`src/rtl/game_pkg.sv`:
```
// Shared definitions for the match FSM and the per-player controllers.
// Contents: game state codes, player state codes, datapath widths and a clamped
// position-step helper.
package game_pkg;

    localparam int unsigned HEALTH_W  = 3;
    localparam int unsigned POS_W     = 10;
    localparam int unsigned POS_WIDE  = POS_W + 1;
    localparam int unsigned TIMER_W   = 8;

    typedef enum logic [2:0] {
        GsIdle      = 3'd0,
        GsCountdown = 3'd1,
        GsFight     = 3'd2,
        GsP1Win     = 3'd3,
        GsP2Win     = 3'd4,
        GsEq        = 3'd5
    } game_state_e;

    typedef enum logic [2:0] {
        PsIdle          = 3'd0,
        PsMoveFwd       = 3'd1,
        PsMoveBack      = 3'd2,
        PsAttackWindup  = 3'd3,
        PsAttackActive  = 3'd4,
        PsAttackRecover = 3'd5,
        PsHitstun       = 3'd6,
        PsDead          = 3'd7
    } player_state_e;

    // Move pos by amount (up = towards +x), computed one bit wider and clamped
    // to [lo, hi]; the subtract path checks before subtracting so it never wraps.
    function automatic logic [POS_W-1:0] pos_step(
        input logic [POS_W-1:0] pos,
        input logic             up,
        input int unsigned      amount,
        input int unsigned      lo,
        input int unsigned      hi
    );
        logic [POS_W:0] wide;
        logic [POS_W:0] amt_w;
        logic [POS_W:0] lo_w;
        logic [POS_W:0] hi_w;
        amt_w = POS_WIDE'(amount);
        lo_w  = POS_WIDE'(lo);
        hi_w  = POS_WIDE'(hi);
        if (up) begin
            wide = {1'b0, pos} + amt_w;
        end else if ({1'b0, pos} < lo_w + amt_w) begin
            wide = lo_w;
        end else begin
            wide = {1'b0, pos} - amt_w;
        end
        if (wide > hi_w) wide = hi_w;
        if (wide < lo_w) wide = lo_w;
        return wide[POS_W-1:0];
    endfunction

endpackage

```
`src/rtl/player_phase_timer.sv`:
```
// Down counter timing the attack phases and hitstun of one player.
// Ports:
//   clk, reset  frame clock, asynchronous active-high reset (count -> 0)
//   clear       synchronous return to 0 (round re-arm)
//   load        load load_value (wins over dec)
//   load_value  value loaded; a phase of N frames loads N-1
//   dec         count down by one, holding at 0
//   done        count is 0: the current phase ends this frame
module player_phase_timer #(
    parameter int unsigned WIDTH = 8
) (
    input  logic             clk,
    input  logic             reset,
    input  logic             clear,
    input  logic             load,
    input  logic [WIDTH-1:0] load_value,
    input  logic             dec,
    output logic             done
);

    logic [WIDTH-1:0] count_q;
    logic [WIDTH-1:0] count_d;

    always_comb begin
        count_d = count_q;
        if (clear) begin
            count_d = '0;
        end else if (load) begin
            count_d = load_value;
        end else if (dec && (count_q != '0)) begin
            count_d = count_q - 1'b1;
        end
    end

    always_ff @(posedge clk or posedge reset) begin
        if (reset) begin
            count_q <= '0;
        end else begin
            count_q <= count_d;
        end
    end

    assign done = (count_q == '0);

endmodule

```
`src/rtl/player_fsm.sv`:
```
// Per-player controller: turns buttons into movement and a timed attack,
// applies hits from the opponent, tracks health and death, and reports
// state/health/position back to the match FSM.
// Ports:
//   clk, reset     60 Hz frame clock, asynchronous active-high reset
//   game_state     match state (IDLE/COUNTDOWN re-arm, FIGHT runs, wins freeze)
//   btn_left/right movement buttons (synchronized, active-high)
//   btn_attack     attack button; only its rising edge starts an attack
//   btn_block      block button, used only when PLAYER_BLOCK_EN is defined
//   hit_in         one-frame pulse: opponent's active hitbox overlaps us
//   player_state   current state code
//   player_health  remaining health
//   pos_x          horizontal position
//   attack_active  high exactly while player_state is ATTACK_ACTIVE
// Build option: define PLAYER_BLOCK_EN to enable blocking (blockstun with no
// health loss and a 4-pixel push back).
module player_fsm
    import game_pkg::*;
#(
    parameter int unsigned SIDE       = 0,
    parameter int unsigned START_X    = 100,
    parameter int unsigned X_MIN      = 0,
    parameter int unsigned X_MAX      = 639,
    parameter int unsigned SPEED      = 2,
    parameter int unsigned MAX_HEALTH = 3,
    parameter int unsigned T_WINDUP   = 8,
    parameter int unsigned T_ACTIVE   = 4,
    parameter int unsigned T_RECOVER  = 12,
    parameter int unsigned T_HITSTUN  = 20
) (
    input  logic                clk,
    input  logic                reset,
    input  logic [2:0]          game_state,
    input  logic                btn_left,
    input  logic                btn_right,
    input  logic                btn_attack,
    input  logic                btn_block,
    input  logic                hit_in,
    output logic [2:0]          player_state,
    output logic [HEALTH_W-1:0] player_health,
    output logic [POS_W-1:0]    pos_x,
    output logic                attack_active
);

    player_state_e       state_q, state_d;
    logic [HEALTH_W-1:0] health_q, health_d;
    logic [POS_W-1:0]    pos_q, pos_d;
    logic                attack_active_q;
    logic                atk_prev_q;

    logic                tmr_clear;
    logic                tmr_load;
    logic [TIMER_W-1:0]  tmr_load_value;
    logic                tmr_dec;
    logic                tmr_done;

    logic                atk_rise;
    logic                blocked;
    logic                move_fwd;

    assign atk_rise = btn_attack & ~atk_prev_q;

    // Forward is +x for the left player (SIDE 0) and -x for the right player.
    assign move_fwd = (SIDE == 0) ? btn_right : btn_left;

`ifdef PLAYER_BLOCK_EN
    assign blocked = btn_block &&
                     (state_q == PsIdle || state_q == PsMoveFwd || state_q == PsMoveBack);
`else
    logic unused_btn_block;
    assign unused_btn_block = btn_block;
    assign blocked          = 1'b0;
`endif

    player_phase_timer #(
        .WIDTH (TIMER_W)
    ) u_timer (
        .clk        (clk),
        .reset      (reset),
        .clear      (tmr_clear),
        .load       (tmr_load),
        .load_value (tmr_load_value),
        .dec        (tmr_dec),
        .done       (tmr_done)
    );

    // State register.
    always_ff @(posedge clk or posedge reset) begin
        if (reset) begin
            state_q         <= PsIdle;
            health_q        <= HEALTH_W'(MAX_HEALTH);
            pos_q           <= POS_W'(START_X);
            attack_active_q <= 1'b0;
            atk_prev_q      <= 1'b0;
        end else begin
            state_q         <= state_d;
            health_q        <= health_d;
            pos_q           <= pos_d;
            attack_active_q <= (state_d == PsAttackActive);
            // Tracks the button in every match state so a press held into
            // FIGHT is not seen as a new edge.
            atk_prev_q      <= btn_attack;
        end
    end

    // Next-state logic.
    always_comb begin
        state_d        = state_q;
        health_d       = health_q;
        pos_d          = pos_q;
        tmr_clear      = 1'b0;
        tmr_load       = 1'b0;
        tmr_load_value = '0;
        tmr_dec        = 1'b0;

        case (game_state)
            GsIdle, GsCountdown: begin
                state_d   = PsIdle;
                health_d  = HEALTH_W'(MAX_HEALTH);
                pos_d     = POS_W'(START_X);
                tmr_clear = 1'b1;
            end

            GsFight: begin
                if (state_q == PsDead) begin
                    state_d = PsDead;
                end else if (hit_in && state_q != PsHitstun) begin
                    if (blocked) begin
                        state_d        = PsHitstun;
                        tmr_load       = 1'b1;
                        tmr_load_value = TIMER_W'(T_HITSTUN / 2 - 1);
                        // Push back is away from the opponent.
                        pos_d = pos_step(pos_q, (SIDE != 0), 4, X_MIN, X_MAX);
                    end else begin
                        health_d = (health_q == '0) ? '0 : health_q - 1'b1;
                        if (health_d == '0) begin
                            state_d = PsDead;
                        end else begin
                            state_d        = PsHitstun;
                            tmr_load       = 1'b1;
                            tmr_load_value = TIMER_W'(T_HITSTUN - 1);
                        end
                    end
                end else begin
                    unique case (state_q)
                        PsHitstun: begin
                            if (tmr_done) state_d = PsIdle;
                            else          tmr_dec = 1'b1;
                        end
                        PsAttackWindup: begin
                            if (tmr_done) begin
                                state_d        = PsAttackActive;
                                tmr_load       = 1'b1;
                                tmr_load_value = TIMER_W'(T_ACTIVE - 1);
                            end else begin
                                tmr_dec = 1'b1;
                            end
                        end
                        PsAttackActive: begin
                            if (tmr_done) begin
                                state_d        = PsAttackRecover;
                                tmr_load       = 1'b1;
                                tmr_load_value = TIMER_W'(T_RECOVER - 1);
                            end else begin
                                tmr_dec = 1'b1;
                            end
                        end
                        PsAttackRecover: begin
                            if (tmr_done) state_d = PsIdle;
                            else          tmr_dec = 1'b1;
                        end
                        PsIdle, PsMoveFwd, PsMoveBack: begin
                            if (atk_rise) begin
                                state_d        = PsAttackWindup;
                                tmr_load       = 1'b1;
                                tmr_load_value = TIMER_W'(T_WINDUP - 1);
                            end else if (btn_left ^ btn_right) begin
                                state_d = move_fwd ? PsMoveFwd : PsMoveBack;
                                pos_d   = pos_step(pos_q, btn_right, SPEED, X_MIN, X_MAX);
                            end else begin
                                state_d = PsIdle;
                            end
                        end
                        default: state_d = PsIdle;
                    endcase
                end
            end

            // P1_WIN, P2_WIN, EQ (and undefined codes): hold everything.
            default: ;
        endcase
    end

    // Outputs come straight from registers.
    always_comb begin
        player_state  = state_q;
        player_health = health_q;
        pos_x         = pos_q;
        attack_active = attack_active_q;
    end

endmodule

```
`config.mk`:
```
export PLATFORM = asap7
export DESIGN_NAME = player_fsm
export DESIGN_NICKNAME = d
export VERILOG_FILES = /design/src/rtl/game_pkg.sv /design/src/rtl/player_phase_timer.sv /design/src/rtl/player_fsm.sv
export SDC_FILE = /design/constraint.sdc
export NUM_CORES = 1
export LEC_CHECK = 0
export ABC_AREA = 1
export BUFFER_PORTS_ARGS = -buffer_cell BUFx3_ASAP7_75t_R
export CAP_MARGIN = 20
export CORE_UTILIZATION = 50
export CORNER = BC
export CTS_CLUSTER_DIAMETER = 20
export DETAILED_ROUTE_END_ITERATION = 8
export GPL_TIMING_DRIVEN = 0
export HOLD_SLACK_MARGIN = 12.0
export PLACE_DENSITY = 0.71
export SETUP_SLACK_MARGIN = 50.0
export SLEW_MARGIN = 10
export SYNTH_ARGS = -nofsm -noshare
export SYNTH_HDL_FRONTEND = slang
export SYNTH_SLANG_ARGS = --single-unit
```
`constraint.sdc`:
```
# times in ps, capacitances in fF
create_clock -name clk -period 270 [get_ports clk]
set_clock_uncertainty 15 [all_clocks]
set_input_delay 13.5 -clock clk [delete_from_list [all_inputs] [get_ports clk]]
set_output_delay 13.5 -clock clk [all_outputs]
set_load 0.5 [all_outputs]
```
== After elaboration in Yosys (flattened, before gate mapping) ==
Index checks and enable logic that the tools add are counted.
Cells by class
  add/subtract/negate cells: 4
  multipliers: 0
  divide/modulo/power cells: 0
  $lt $le $gt $ge: 2
  eq/ne operators: 17
  shift operators: 0
  mux-type cells: 54
  bitwise gates (word level): 3
  reduce and logical (&&, ||, !) cells: 17
Operators by type and width (count)
  $mux W11: 8
  $mux W10: 6
  $mux W8: 6
  $mux W3: 9
  $pmux W10 S2: 1
  $eq A3 B3 Y1 const B: 5
  $mux W1: 13
  $logic_not A3 Y1: 4
  $ne A2 B2 Y1 const B: 6
  $pmux W3 S2: 2
  $pmux W3 S4: 1
  $pmux W4 S3: 1
  $add A10 B2 Y11 const B: 1
  $gt A11 B10 Y1 const B: 1
  $sub A10 B2 Y11 const B: 1
  $lt A10 B2 Y1 const B: 1
  $eq A3 B2 Y1 const B: 3
  $logic_not A8 Y1: 1
  $mux W2: 4
  $reduce_bool A8 Y1: 1
  $sub A8 B1 Y8 const B: 1
  $eq A3 B1 Y1 const B: 2
  $reduce_and A6 Y1: 1
  $reduce_or A2 Y1: 3
  other kinds (14): 15
Word-level totals
  register bits after elaboration: 26
  bits in latches: 0
  bits in writable memories: 0
  memory bits (read-only): 0
  input port bits: 10
  output and inout bits: 17
  memories kept: 0

== Longest topological paths before layout ==
Gate-level depths: netlist (run 1).
  depth after elaboration: 17
  mapped depth: 12
  mapped depth without buffers: 11

== By module ==
A second synthesis (run 1) with hierarchy kept.
Second synthesis, totals
  cells, all modules: 313
  area, all modules: 37.369 um^2
Modules (own cells, without submodules)
  player_fsm: instances 1, cells an instance 228, area each 26.827 um^2, sequential area each 6.823 um^2
  player_phase_timer: instances 1, cells an instance 85, area each 10.541 um^2, sequential area each 3.033 um^2

== Least setup slack after synthesis (run 1) ==
Ideal clock, no wire load.
  path type: register -> register
  start point: register state_q[0], in the netlist player_state[0]
  end point: register u_timer.count_q[0]
  library setup time: 15.5 ps
  arrival time: 204.6 ps
  data required time: 239.5 ps
  path slack: 35.0 ps
  cell stages (with the launch flop): 10
  path buffers: 0
  clock period less this slack: 235.0 ps
  cells stage by stage: DFFASRHQNx1 > NOR2x2 > NAND2x1 > INVx3 > NOR2x1 > AND3x2 > AOI21x1 > AOI21x1 > OAI21x1 > OAI21x1
Between the ends
  longest elaborated chain between the ends: 8
Ends and longest elaborated chain
  start: declaration: RTL line player_fsm.sv:45  | player_state_e state_q, state_d;
  start signal: assignment: RTL line player_fsm.sv:90  | state_q <= PsIdle;
  start signal: assignment: RTL line player_fsm.sv:96  | state_q <= state_d;
  $eq A3 B1 Y1, or another cell as far along: RTL line player_fsm.sv:145  | unique case (state_q)
  $reduce_or A3 Y1, or another cell as far along: RTL line player_fsm.sv:145
  $pmux W4 S3, or another cell as far along: RTL line player_fsm.sv:145
  $mux W8 / $mux W1 (equally long branches): RTL line player_fsm.sv:127  | end else if (hit_in && state_q != PsHitstun) begin
  $mux W8 / $mux W1 (equally long branches): RTL line player_fsm.sv:125  | if (state_q == PsDead) begin
  $mux W8 / $mux W1 (equally long branches): RTL line player_fsm.sv:116  | case (game_state)
  $mux W8 / $logic_and A1 B1 Y1 (equally long branches): RTL line player_phase_timer.sv:28, player_phase_timer.sv:30
  $mux W8 / $reduce_bool A3 Y1 (equally long branches)
  end signal: assignment: RTL line player_phase_timer.sv:39  | count_q <= count_d;
  end: declaration: RTL line player_phase_timer.sv:21  | logic [WIDTH-1:0] count_q;
Parallel ways exist; a longest one is shown, timed or not.
A chain may end at the register's enable or synchronous reset.

== Final worst setup path (run 1) ==
  start point: register pos_q[1], in the netlist pos_x[1]
  end point: register pos_q[5], in the netlist pos_x[5]
Between the ends
  longest elaborated chain between the ends: 17
Ends and longest elaborated chain
  start: declaration: RTL line player_fsm.sv:47  | logic [POS_W-1:0] pos_q, pos_d;
  start signal: assignment: RTL line player_fsm.sv:92  | pos_q <= POS_W'(START_X);
  start signal: assignment: RTL line player_fsm.sv:98  | pos_q <= pos_d;
  $sub A10 B2 Y11 / $lt A10 B2 Y1 (equally long branches): RTL line game_pkg.sv:52, game_pkg.sv:49
  $mux W11: RTL line game_pkg.sv:49  | end else if ({1'b0, pos} < lo_w + amt_w) begin
  $mux W11 *: RTL line game_pkg.sv:47  | if (up) begin
  $mux W11 *: RTL line player_fsm.sv:177  | end else if (btn_left ^ btn_right) begin
  $mux W11 *: RTL line player_fsm.sv:173  | if (atk_rise) begin
  $mux W11 *: RTL line player_fsm.sv:145
  $mux W11 *: RTL line player_fsm.sv:127
  $mux W11 *: RTL line player_fsm.sv:125
  $mux W11 *: RTL line player_fsm.sv:116
  $gt A11 B10 Y1: RTL line game_pkg.sv:54  | if (wide > hi_w) wide = hi_w;
  $mux W10 *: RTL line game_pkg.sv:54
  $mux W10 *: RTL line player_fsm.sv:177
  $mux W10 *: RTL line player_fsm.sv:173
  $mux W10 *: RTL line player_fsm.sv:145
  $mux W10 *: RTL line player_fsm.sv:127
  $mux W10 *: RTL line player_fsm.sv:125
  $pmux W10 S2 *: RTL line player_fsm.sv:116
Mark *: on every way between the ends. The rest lies on a longest branch, timed or not. The select of a mux whose other input is x is not followed.

==> results.sh, run 1 <==
export IMPL_tightest_slew_ps=175
export IMPL_path_max_fanout=4
export IMPL_htreeDepth=1
export IMPL_clockPowerShare_pct=14.4
export IMPL_yosys_top_cells_area="DFFASRHQNx1, NAND2x1, NOR2x1, OAI21x1, AOI21x1"
export IMPL_cp_required_ps=280
export IMPL_cp_end_kind="register"
export IMPL_layout_drive_gt1_share_pct=42.6
export IMPL_grt_pass1_vias=2535
export IMPL_design_area_sq_um=45.6
export IMPL_clk_pin_slew_ps=36
export IMPL_drc_errors=0
export IMPL_yosysTopAreaCell="DFFASRHQNx1"
export IMPL_cap_viol_max_count=0
export IMPL_status="finished clean"
export IMPL_clock_latency_ps=39
export IMPL_io_pins=27
export IMPL_arrival_ps=239
export IMPL_finalHoldViolCount=0
export IMPL_vias=2653
export IMPL_antenna_cells=0
export IMPL_finalCriticalPeriod_ps=229
export IMPL_cp_cell_sequence="BUFx6f > NAND2x2 > BUFx6f > NOR2x2 > AND2x2 > NOR2x2 > OAI21x1 > NOR2x1 > NAND2x1 > AOI21x1 > AOI21x1"
export IMPL_synth_top_area_share_pct=28.8
export IMPL_overflow=0
export IMPL_critical_path_depth=11
export IMPL_routed_top_layer="M5"
export IMPL_p_comb_share_pct=57.4
export IMPL_wirelength_m2_um=255
export IMPL_cts_tree="done"
export IMPL_portBuffers=24
export IMPL_worst_path_buf_inv=2
export IMPL_min_path_type="in2reg"
export IMPL_synth_async_reset_ratio_pct=100
export IMPL_syn_to_final_growth_pct=33.0
export IMPL_synthXorXnorAreaFrac_pct=5.15
export IMPL_slowest_stage="DFFASRHQNx1"
export IMPL_rsz0062_at_grt="yes"
export IMPL_vias_per_cell=5.94
export IMPL_yosysUniqueCellTypes=37
export IMPL_ys_ff_latch=26
export IMPL_cts_root_buffer="BUFx2"
export IMPL_initial_core_util_pct=51.5
export IMPL_reg2regPathDepth=11
export IMPL_p_int_mw=0.260
export IMPL_wirelength_um=655
export IMPL_dr_pass1_iters=3
export IMPL_cts_buffers=3
export IMPL_m4_length_um=49
export IMPL_fp_dieW_um=10.3
export IMPL_placementRows=30
export IMPL_seqPwrFrac_pct=28.2
export IMPL_synth_comb_area_leader="simple AND/OR/NAND/NOR gates"
export IMPL_ys_flop_type="DFFASRHQNx1"
export IMPL_grt_usage_pct=7.78
export IMPL_syn_area_sq_um=34.3
export IMPL_worstSetupPathType="reg2reg"
export IMPL_route_m3_wl_um=340
export IMPL_whs_path_depth=5
export IMPL_ys_warn_count=1
export IMPL_p_leak_nw=29.7
export IMPL_fp_dieH_um=10.3
export IMPL_synth_cells=272
export IMPL_clock_path_buffers=2
export IMPL_max_slew_margin_pct=45.4
export IMPL_cts_sinks=26
export IMPL_cpPeakStageDelay_ps=48
export IMPL_avgRoutedWirePerCell_um=1.47
export IMPL_slew_viol_final=0
export IMPL_synth_fa_ha_area_share_pct=0
export IMPL_detailed_place_area_sq_um=39.3
export IMPL_syn_avg_cell_area_sq_um=0.126
export IMPL_setup_violations=0
export IMPL_powerDensity_nw_per_um2=10000
export IMPL_switching_share_pct=43.2
export IMPL_yosysSeqAreaShare_pct=28.8
export IMPL_antenna_left=0
export IMPL_p_sw_mw=0.198
export IMPL_grt_max_degree=27
export IMPL_gp_congestion=0.524
export IMPL_synth_simple_area_share_pct=37.0
export IMPL_fin_nets=398
export IMPL_timing_setup_tns_ps=0
export IMPL_start_kind="register"
export IMPL_grt_first_pass_wirelength_mm=1.11
export IMPL_hpwl_um=473
export IMPL_drtIter0Drc=36
export IMPL_timing_final_crit_share_pct=84.7
export IMPL_synth_compound_area_share_pct=20.7
export IMPL_die_area_sq_um=106
export IMPL_critPathTopFamily="simple AND/OR/NAND/NOR gates"
export IMPL_clock_fmax_mhz=4370
export IMPL_core_area_sq_um=66.5
export IMPL_peakVddDrop_uv=2840
-- synthesized netlist by cell type (2+ instances only) --
master,n
NAND2x1,39
INVx1,36
NOR2x1,33
DFFASRHQNx1,26
AO21x1,17
OAI21x1,17
AOI21x1,14
AND2x2,11
AND3x1,10
XOR2x2,10
NAND2x2,6
NOR2x2,6
NAND3x1,5
OA21x2,5
AOI211x1,3
AOI22x1,3
INVx2,3
NAND3x2,3
AND2x4,2
BUFx2,2
BUFx3,2
INVx3,2
NOR3x1,2
OA211x2,2
-- state kept, by name (all words and copies together), names as in the netlist --
name / count
atk_prev_q: 1
u_timer.count_q: 8
player_health: 3
attack_active: 1
player_state: 3
pos_x: 10
-- area by class of cell --
| cell class | instances | area [sq um] |
|---|---|---|
| timing repair buffer | 86 | 7.41 |
| buffer | 6 | 0.700 |
| sequential | 26 | 9.86 |
| inverter | 43 | 2.16 |
| multi-input combinational | 196 | 22.3 |
| tap | 60 | 1.75 |
| fill | 376 | 20.9 |
| clock inverter | 1 | 0.0729 |
| tie | 26 | 1.14 |
| clock buffer | 3 | 0.219 |
-- cells by family (layout without fill, tap and decap cells) --
family          after synthesis  in the layout
xor+xnor                     11             11
buf+inv                      49            139
simple gates                122            122
compound gates               63             63
other cells                   1             26
flops                        26             26
-- routing by layer --
metal / track usage, % / vias up
M5: 1.32 / 0
M1: - / 1065
M6: 0 / 0
M7: 0 / -
M3: 16.9 / 109
M2: 17.3 / 1462
M4: 1.95 / 17
-- final timing paths --
check	slack, ps	to	startpoint
worst min-delay path	15	pos_x[5]	btn_right
worst min register to register	24	pos_x[0]	pos_x[0]
max in group asynchronous	156	pos_x[2]	reset
worst max register to register	41	pos_x[5]	pos_x[1]
min in group asynchronous	21	u_timer.count_q[2]	reset
worst max-delay path	41	pos_x[5]	pos_x[1]
-- power groups by stage --
| stage | registers, mW | clock network, mW | logic, mW |
|---|---|---|---|
| CTS | 0.129 | 0.0674 | 0.254 |
| global placement | 0.139 | 0 | 0.217 |
| detailed placement | 0.139 | 0 | 0.218 |
| floorplan | 0.137 | 0 | 0.190 |
| finish | 0.129 | 0.0657 | 0.263 |
| global route | 0.130 | 0.0701 | 0.273 |
-- placed cells by master (no fill, tap or decap), drive strengths merged --
master     Yosys  layout
OA211          2       2
OR2            1       1
AOI22          3       3
NAND3          8       8
TIEHI          1      26
INV           43      44
XOR2          10      10
BUF            6      95
NOR3           2       2
NAND2         45      45
AND4           2       2
OAI21         17      17
AO21          17      17
AND3          11      11
AND2          13      13
OR3            1       1
NOR2          39      39
DFFASRHQN     26      26
OA22           1       1
XNOR2          1       1
OAI22          1       1
AOI211         3       3
AOI21         14      14
OA21           5       5
-- worst reg2reg max path, delay by kind of cell (launching register included) --
family / cells / stage delay, ps
AND/OR/NAND/NOR: 6 / 76
AO/OA/AOI/OAI: 3 / 44
flip-flops: 1 / 48
buffers and inverters: 2 / 33
-- per-stage QoR --
step	setup WS (ps)	power [mW]	hold slack (ps)	utilization, %	std cells
floorplan	38.3	0.328	-11.5	-	297
global placement	27.2	0.356	0.0520	59.1	381
detailed placement	26.8	0.357	0.0765	59.1	381
CTS	42.3	0.450	13.8	66.8	439
global route	33.0	0.474	13.7	68.6	447
finish	41.3	0.458	14.8	68.6	447
-- repair_timing --
action                                 CTS  global route
setup buffers                           33             8
hold buffers                            21             0
endpoints found under the hold margin   38             0
setup endpoints to repair               19            21
pin swaps                               17            15
cloned                                   0             0
gates resized for setup                  7             8
Note: power is estimated with default switching activity, not from simulation.
==> inputs of run 2 (changes only) <==
PLACE_DENSITY = 0.74   (was 0.71)
clock period = 210 ps   (was 270 ps; I/O delays follow)
==> results.sh, run 2 (synthesized netlist as in run 1, its figures left out) <==
export IMPL_status="complete, but fails checks"
export IMPL_violations="negative setup slack"
export IMPL_timing_setup_tns_ps=-314
export IMPL_grt_max_degree=27
export IMPL_peakVddDrop_uv=3480
export IMPL_slowest_stage="DFFASRHQNx1"
export IMPL_initial_core_util_pct=51.5
export IMPL_setup_violations=19
export IMPL_switching_share_pct=42.4
export IMPL_drc_errors=0
export IMPL_io_pins=27
export IMPL_vias_per_cell=5.95
export IMPL_cts_root_buffer="BUFx2"
export IMPL_setup_ws_ps=-21.6
export IMPL_gp_congestion=0.538
export IMPL_htreeDepth=1
export IMPL_syn_to_final_growth_pct=34.3
export IMPL_portBuffers=24
export IMPL_reg2regPathDepth=10
export IMPL_seqPwrFrac_pct=28.1
export IMPL_instances_no_fill=447
export IMPL_grt_first_pass_wirelength_mm=1.14
export IMPL_layout_drive_gt1_share_pct=44.7
export IMPL_cp_end_kind="register"
export IMPL_min_path_type="in2reg"
export IMPL_drtIter0Drc=45
export IMPL_hpwl_um=489
export IMPL_clock_fmax_mhz=4320
export IMPL_wirelength_um=692
export IMPL_largest_reg_flops=10
export IMPL_p_sw_mw=0.252
export IMPL_fin_total_pwr_mw=0.593
export IMPL_slew_viol_final=0
export IMPL_avgRoutedWirePerCell_um=1.55
export IMPL_grt_usage_pct=8.07
export IMPL_fin_nets=399
export IMPL_die_area_sq_um=106
export IMPL_timing_final_crit_share_pct=110
export IMPL_final_common_cell="BUFx3"
export IMPL_clockPowerShare_pct=12.6
export IMPL_dr_pass1_iters=3
export IMPL_cts_buffers=3
export IMPL_cp_common_cell="NOR2x1"
export IMPL_powerDensity_nw_per_um2=12900
export IMPL_critPathCapture="pos_x[6]"
export IMPL_clock_latency_ps=38
export IMPL_pre_cts_slack_ps=-34.1
export IMPL_fp_dieH_um=10.3
export IMPL_finalCriticalPeriod_ps=232
export IMPL_cp_cell_sequence="NOR2x2 > BUFx6f > NAND3x2 > NOR2x1 > NAND3x1 > NOR2x1 > NOR2x1 > NAND2x1 > AOI21x1 > AOI21x1"
export IMPL_crit_reg2reg_capture="pos_x[6]"
export IMPL_worstSetupPathType="reg2reg"
export IMPL_cts_tree="done"
export IMPL_antenna_left=0
export IMPL_finalHoldViolCount=0
export IMPL_max_slew_margin_pct=44.0
export IMPL_final_cell_mix="BUFx3, NAND2x1, NOR2x1"
export IMPL_cap_viol_max_count=0
export IMPL_vias=2658
export IMPL_p_comb_share_pct=59.3
export IMPL_overflow=0
export IMPL_arrival_ps=254
export IMPL_cp_required_ps=232
export IMPL_clock_path_buffers=2
export IMPL_worst_path_buf_inv=1
export IMPL_tightest_slew_ps=179
export IMPL_fp_dieW_um=10.3
export IMPL_p_leak_nw=30.5
export IMPL_r2r_start="pos_x[2]"
export IMPL_start_kind="register"
export IMPL_rsz0062_at_grt="yes"
export IMPL_antenna_cells=0
export IMPL_critical_path_depth=10
export IMPL_p_int_mw=0.342
export IMPL_clk_pin_slew_ps=31
export IMPL_dp_cells=381
export IMPL_path_max_fanout=5
export IMPL_core_area_sq_um=66.5
export IMPL_holdWs_ps=14.0
export IMPL_rrSetupSlack_ps=-22
export IMPL_worstSetupStartpoint="pos_x[2]"
export IMPL_critPathTopFamily="simple AND/OR/NAND/NOR gates"
export IMPL_placementRows=30
export IMPL_grt_pass1_vias=2637
export IMPL_cts_sinks=26
export IMPL_cpPeakStageDelay_ps=63
-- run 2: worst min path at each step --
stage | startpoint | to | slack, ps | cells after the start
6_report | btn_right | pos_x[5] | 14 | 5
5_1_grt | btn_right | pos_x[5] | 14 | 5
4_1_cts | btn_right | pos_x[5] | 13 | 5
3_5_place_dp | btn_attack | atk_prev_q | -2 | 1
3_3_place_gp | btn_attack | atk_prev_q | -3 | 1
2_1_floorplan | btn_attack | atk_prev_q | -14 | 0
-- run 2: layer usage --
| metal | global-route usage [%] | routed length (um) |
|---|---|---|
| M2 | 16.8 | 239 |
| M3 | 18.5 | 378 |
| M4 | 1.68 | 56 |
| M5 | 1.71 | 16 |
| M6 | 0 | 0 |
| M7 | 0 | 0 |
-- run 2: through the flow --
| step | utilization, % | area [sq um] |
|---|---|---|
| floorplan | - | 35.6 |
| global placement | 59.3 | 39.4 |
| detailed placement | 59.3 | 39.4 |
| CTS | 67.5 | 44.9 |
| global route | 69.2 | 46.0 |
| finish | 69.2 | 46.0 |
-- run 2: cell type report --
class	count	area, sq um
buffer	6	0.773
clock buffer	3	0.219
fill	373	20.5
inverter	43	2.29
multi-input combinational	196	22.3
sequential	26	9.86
tap	60	1.75
tie	26	1.14
timing repair buffer	87	7.71
-- run 2: power by group through the flow --
stage / clock, mW / combinational (mW) / sequential (mW)
after detailed placement: 0 / 0.285 / 0.179
after global routing: 0.0806 / 0.365 / 0.168
after CTS: 0.0768 / 0.334 / 0.168
after floorplan: 0 / 0.249 / 0.177
after global placement: 0 / 0.284 / 0.179
final: 0.0747 / 0.352 / 0.167
-- run 2: repair_timing --
action,in CTS,in global routing
endpoints found under the hold margin,38,0
resized for setup,17,13
setup buffers,37,9
hold buffers,17,0
pin swaps,26,9
endpoints found under the setup margin,31,33
-- run 2: worst min-delay path, stage by stage --
cell and delay (ps):
BUFx2 18, BUFx2 21, AND3x1 14, AOI211x1 9, AOI21x1 8
==> inputs of run 3 (changes only) <==
CORE_UTILIZATION = 30   (was 50)
PLACE_DENSITY = 0.5   (was 0.74)
==> results.sh, run 3 (synthesized netlist as in run 1, its figures left out) <==
export IMPL_cp_required_ps=234
export IMPL_start_kind="register"
export IMPL_cp_cell_sequence="NOR2x1 > BUFx6f > NAND3x2 > NOR2x1 > NAND3x1 > NOR2x1 > NOR2x1 > NAND2x1 > AOI21x1 > AOI21x1"
export IMPL_min_path_type="in2reg"
export IMPL_gp_congestion=0.525
export IMPL_arrival_ps=253
export IMPL_setup_ws_ps=-19.2
export IMPL_fill_cells=586
export IMPL_core_area_sq_um=112
export IMPL_p_sw_mw=0.257
export IMPL_grt_usage_pct=5.45
export IMPL_htreeDepth=1
export IMPL_cts_tree="done"
export IMPL_tightest_slew_ps=183
export IMPL_hpwl_um=517
export IMPL_route_m3_wl_um=362
export IMPL_final_cell_mix="BUFx3, NAND2x1, NOR2x1, INVx1"
export IMPL_dr_pass1_iters=3
export IMPL_clock_fmax_mhz=4360
export IMPL_placementRows=39
export IMPL_rsz0062_at_grt="yes"
export IMPL_initial_core_util_pct=30.6
export IMPL_cp_common_cell="NOR2x1"
export IMPL_pre_cts_slack_ps=-34.8
export IMPL_cts_root_buffer="BUFx4"
export IMPL_clockPowerShare_pct=18.3
export IMPL_status="complete, but fails checks"
export IMPL_peakVddDrop_uv=4990
export IMPL_cts_sinks=26
export IMPL_multi_input_area_sq_um=22.5
export IMPL_max_slew_margin_pct=42.9
export IMPL_seqPwrFrac_pct=26.2
export IMPL_io_pins=27
export IMPL_timing_final_crit_share_pct=109
export IMPL_p_leak_nw=31.5
export IMPL_vias_per_cell=5.55
export IMPL_avgRoutedWirePerCell_um=1.49
export IMPL_cts_buffers=3
export IMPL_die_area_sq_um=161
export IMPL_grt_max_degree=27
export IMPL_wirelength_m2_um=296
export IMPL_slowest_stage="DFFASRHQNx1"
export IMPL_syn_to_final_growth_pct=37.8
export IMPL_wirelength_um=697
export IMPL_powerDensity_nw_per_um2=13400
export IMPL_cpPeakStageDelay_ps=54
export IMPL_vias=2591
export IMPL_finalHoldViolCount=0
export IMPL_fp_dieH_um=12.7
export IMPL_p_int_mw=0.377
export IMPL_design_area_sq_um=47.2
export IMPL_path_max_fanout=4
export IMPL_clk_pin_slew_ps=23
export IMPL_regArea_sq_um=9.86
export IMPL_violations="negative setup slack"
export IMPL_detailed_place_area_sq_um=39.9
export IMPL_switching_share_pct=40.5
export IMPL_grt_first_pass_wirelength_mm=1.16
export IMPL_cap_viol_max_count=0
export IMPL_fp_dieW_um=12.7
export IMPL_portBuffers=24
export IMPL_slew_viol_final=0
export IMPL_p_comb_share_pct=55.5
export IMPL_worstSetupPathType="reg2reg"
export IMPL_drc_errors=0
export IMPL_finalCriticalPeriod_ps=229
export IMPL_m4_length_um=25
export IMPL_grt_pass1_vias=2523
export IMPL_clock_latency_ps=42
export IMPL_layout_drive_gt1_share_pct=45.5
export IMPL_setup_violations=19
export IMPL_antenna_left=0
export IMPL_final_common_cell="BUFx3"
export IMPL_fin_nets=400
export IMPL_antenna_cells=0
export IMPL_overflow=0
export IMPL_clock_path_buffers=2
export IMPL_drtIter0Drc=29
export IMPL_cp_end_kind="register"
export IMPL_largest_reg_flops=10
## run 3: changes by cell type in the layout (fill, tap and decap cells not counted), moves of 2 or more
cell     delta
BUFx6f      +3
BUFx2       -2
BUFx3       -3
BUFx4       +3
NAND2x1     -2
NAND2x2     +2
## run 3: power groups by stage
| stage | Combinational (mW) | Sequential (mW) | Clock [mW] |
|---|---|---|---|
| 2_1_floorplan | 0.249 | 0.177 | 0 |
| 3_3_place_gp | 0.287 | 0.179 | 0 |
| 3_5_place_dp | 0.287 | 0.179 | 0 |
| 4_1_cts | 0.344 | 0.166 | 0.120 |
| 5_1_grt | 0.368 | 0.167 | 0.124 |
| 6_report | 0.352 | 0.166 | 0.116 |
## run 3: timing repair
item | in CTS | in global routing
setup endpoints to repair | 33 | 34
gates resized for setup | 26 | 8
hold buffers | 18 | 0
setup buffers | 34 | 12
endpoints found under the hold margin | 39 | 0
pin swaps | 36 | 25
## run 3: area by class of cell
cell class                 instances  share of cell area, %
tie                               26                   2.41
buffer                             6                   1.64
clock buffer                       4                   1.02
sequential                        26                   20.9
timing repair buffer              88                   16.9
inverter                          43                   4.85
multi-input combinational        196                   47.5
tap                               78                   4.82
## run 3: path summary, 6_finish.rpt
| path | from | endpoint | slack (ps) | cells after the start |
|---|---|---|---|---|
| worst max-delay path | pos_x[3] | pos_x[5] | -19 | 10 |
| worst min-delay path | hit_in | player_state[0] | 12 | 8 |
| worst max register to register | pos_x[3] | pos_x[5] | -19 | 10 |
| worst min register to register | pos_x[0] | pos_x[0] | 24 | 1 |
| max in group asynchronous | reset | pos_x[6] | 95 | 4 |
| min in group asynchronous | reset | pos_x[7] | 18 | 4 |
## run 3: metal layers
| metal | global-route usage [%] | vias to the layer above | part of all wire (%) |
|---|---|---|---|
| M3 | 11.6 | 64 | 52 |
| M6 | 0 | 0 | 0 |
| M1 | - | 1069 | - |
| M2 | 12.4 | 1440 | 42 |
| M5 | 1.09 | 0 | 1.9 |
| M7 | 0 | - | 0 |
| M4 | 1.15 | 18 | 3.6 |
## run 3: stage by stage
step           TNS (ps)  hold WS, ps  util, %  power (mW)  instances
2_1_floorplan      -261        -14.5        -       0.426        297
3_3_place_gp       -547        -2.40     35.7       0.466        399
3_5_place_dp       -544        -2.56     35.7       0.466        399
4_1_cts            -265         12.7     40.9       0.630        455
5_1_grt            -401         14.6     42.2       0.660        467
6_report           -273         12.1     42.2       0.634        467
## run 3: critical path: cells and delay by family (launching register included)
kind	cells	cell delay, ps
buffers and inverters	1	18
AO/OA/AOI/OAI	2	31
AND/OR/NAND/NOR	7	106
flip-flops	1	54
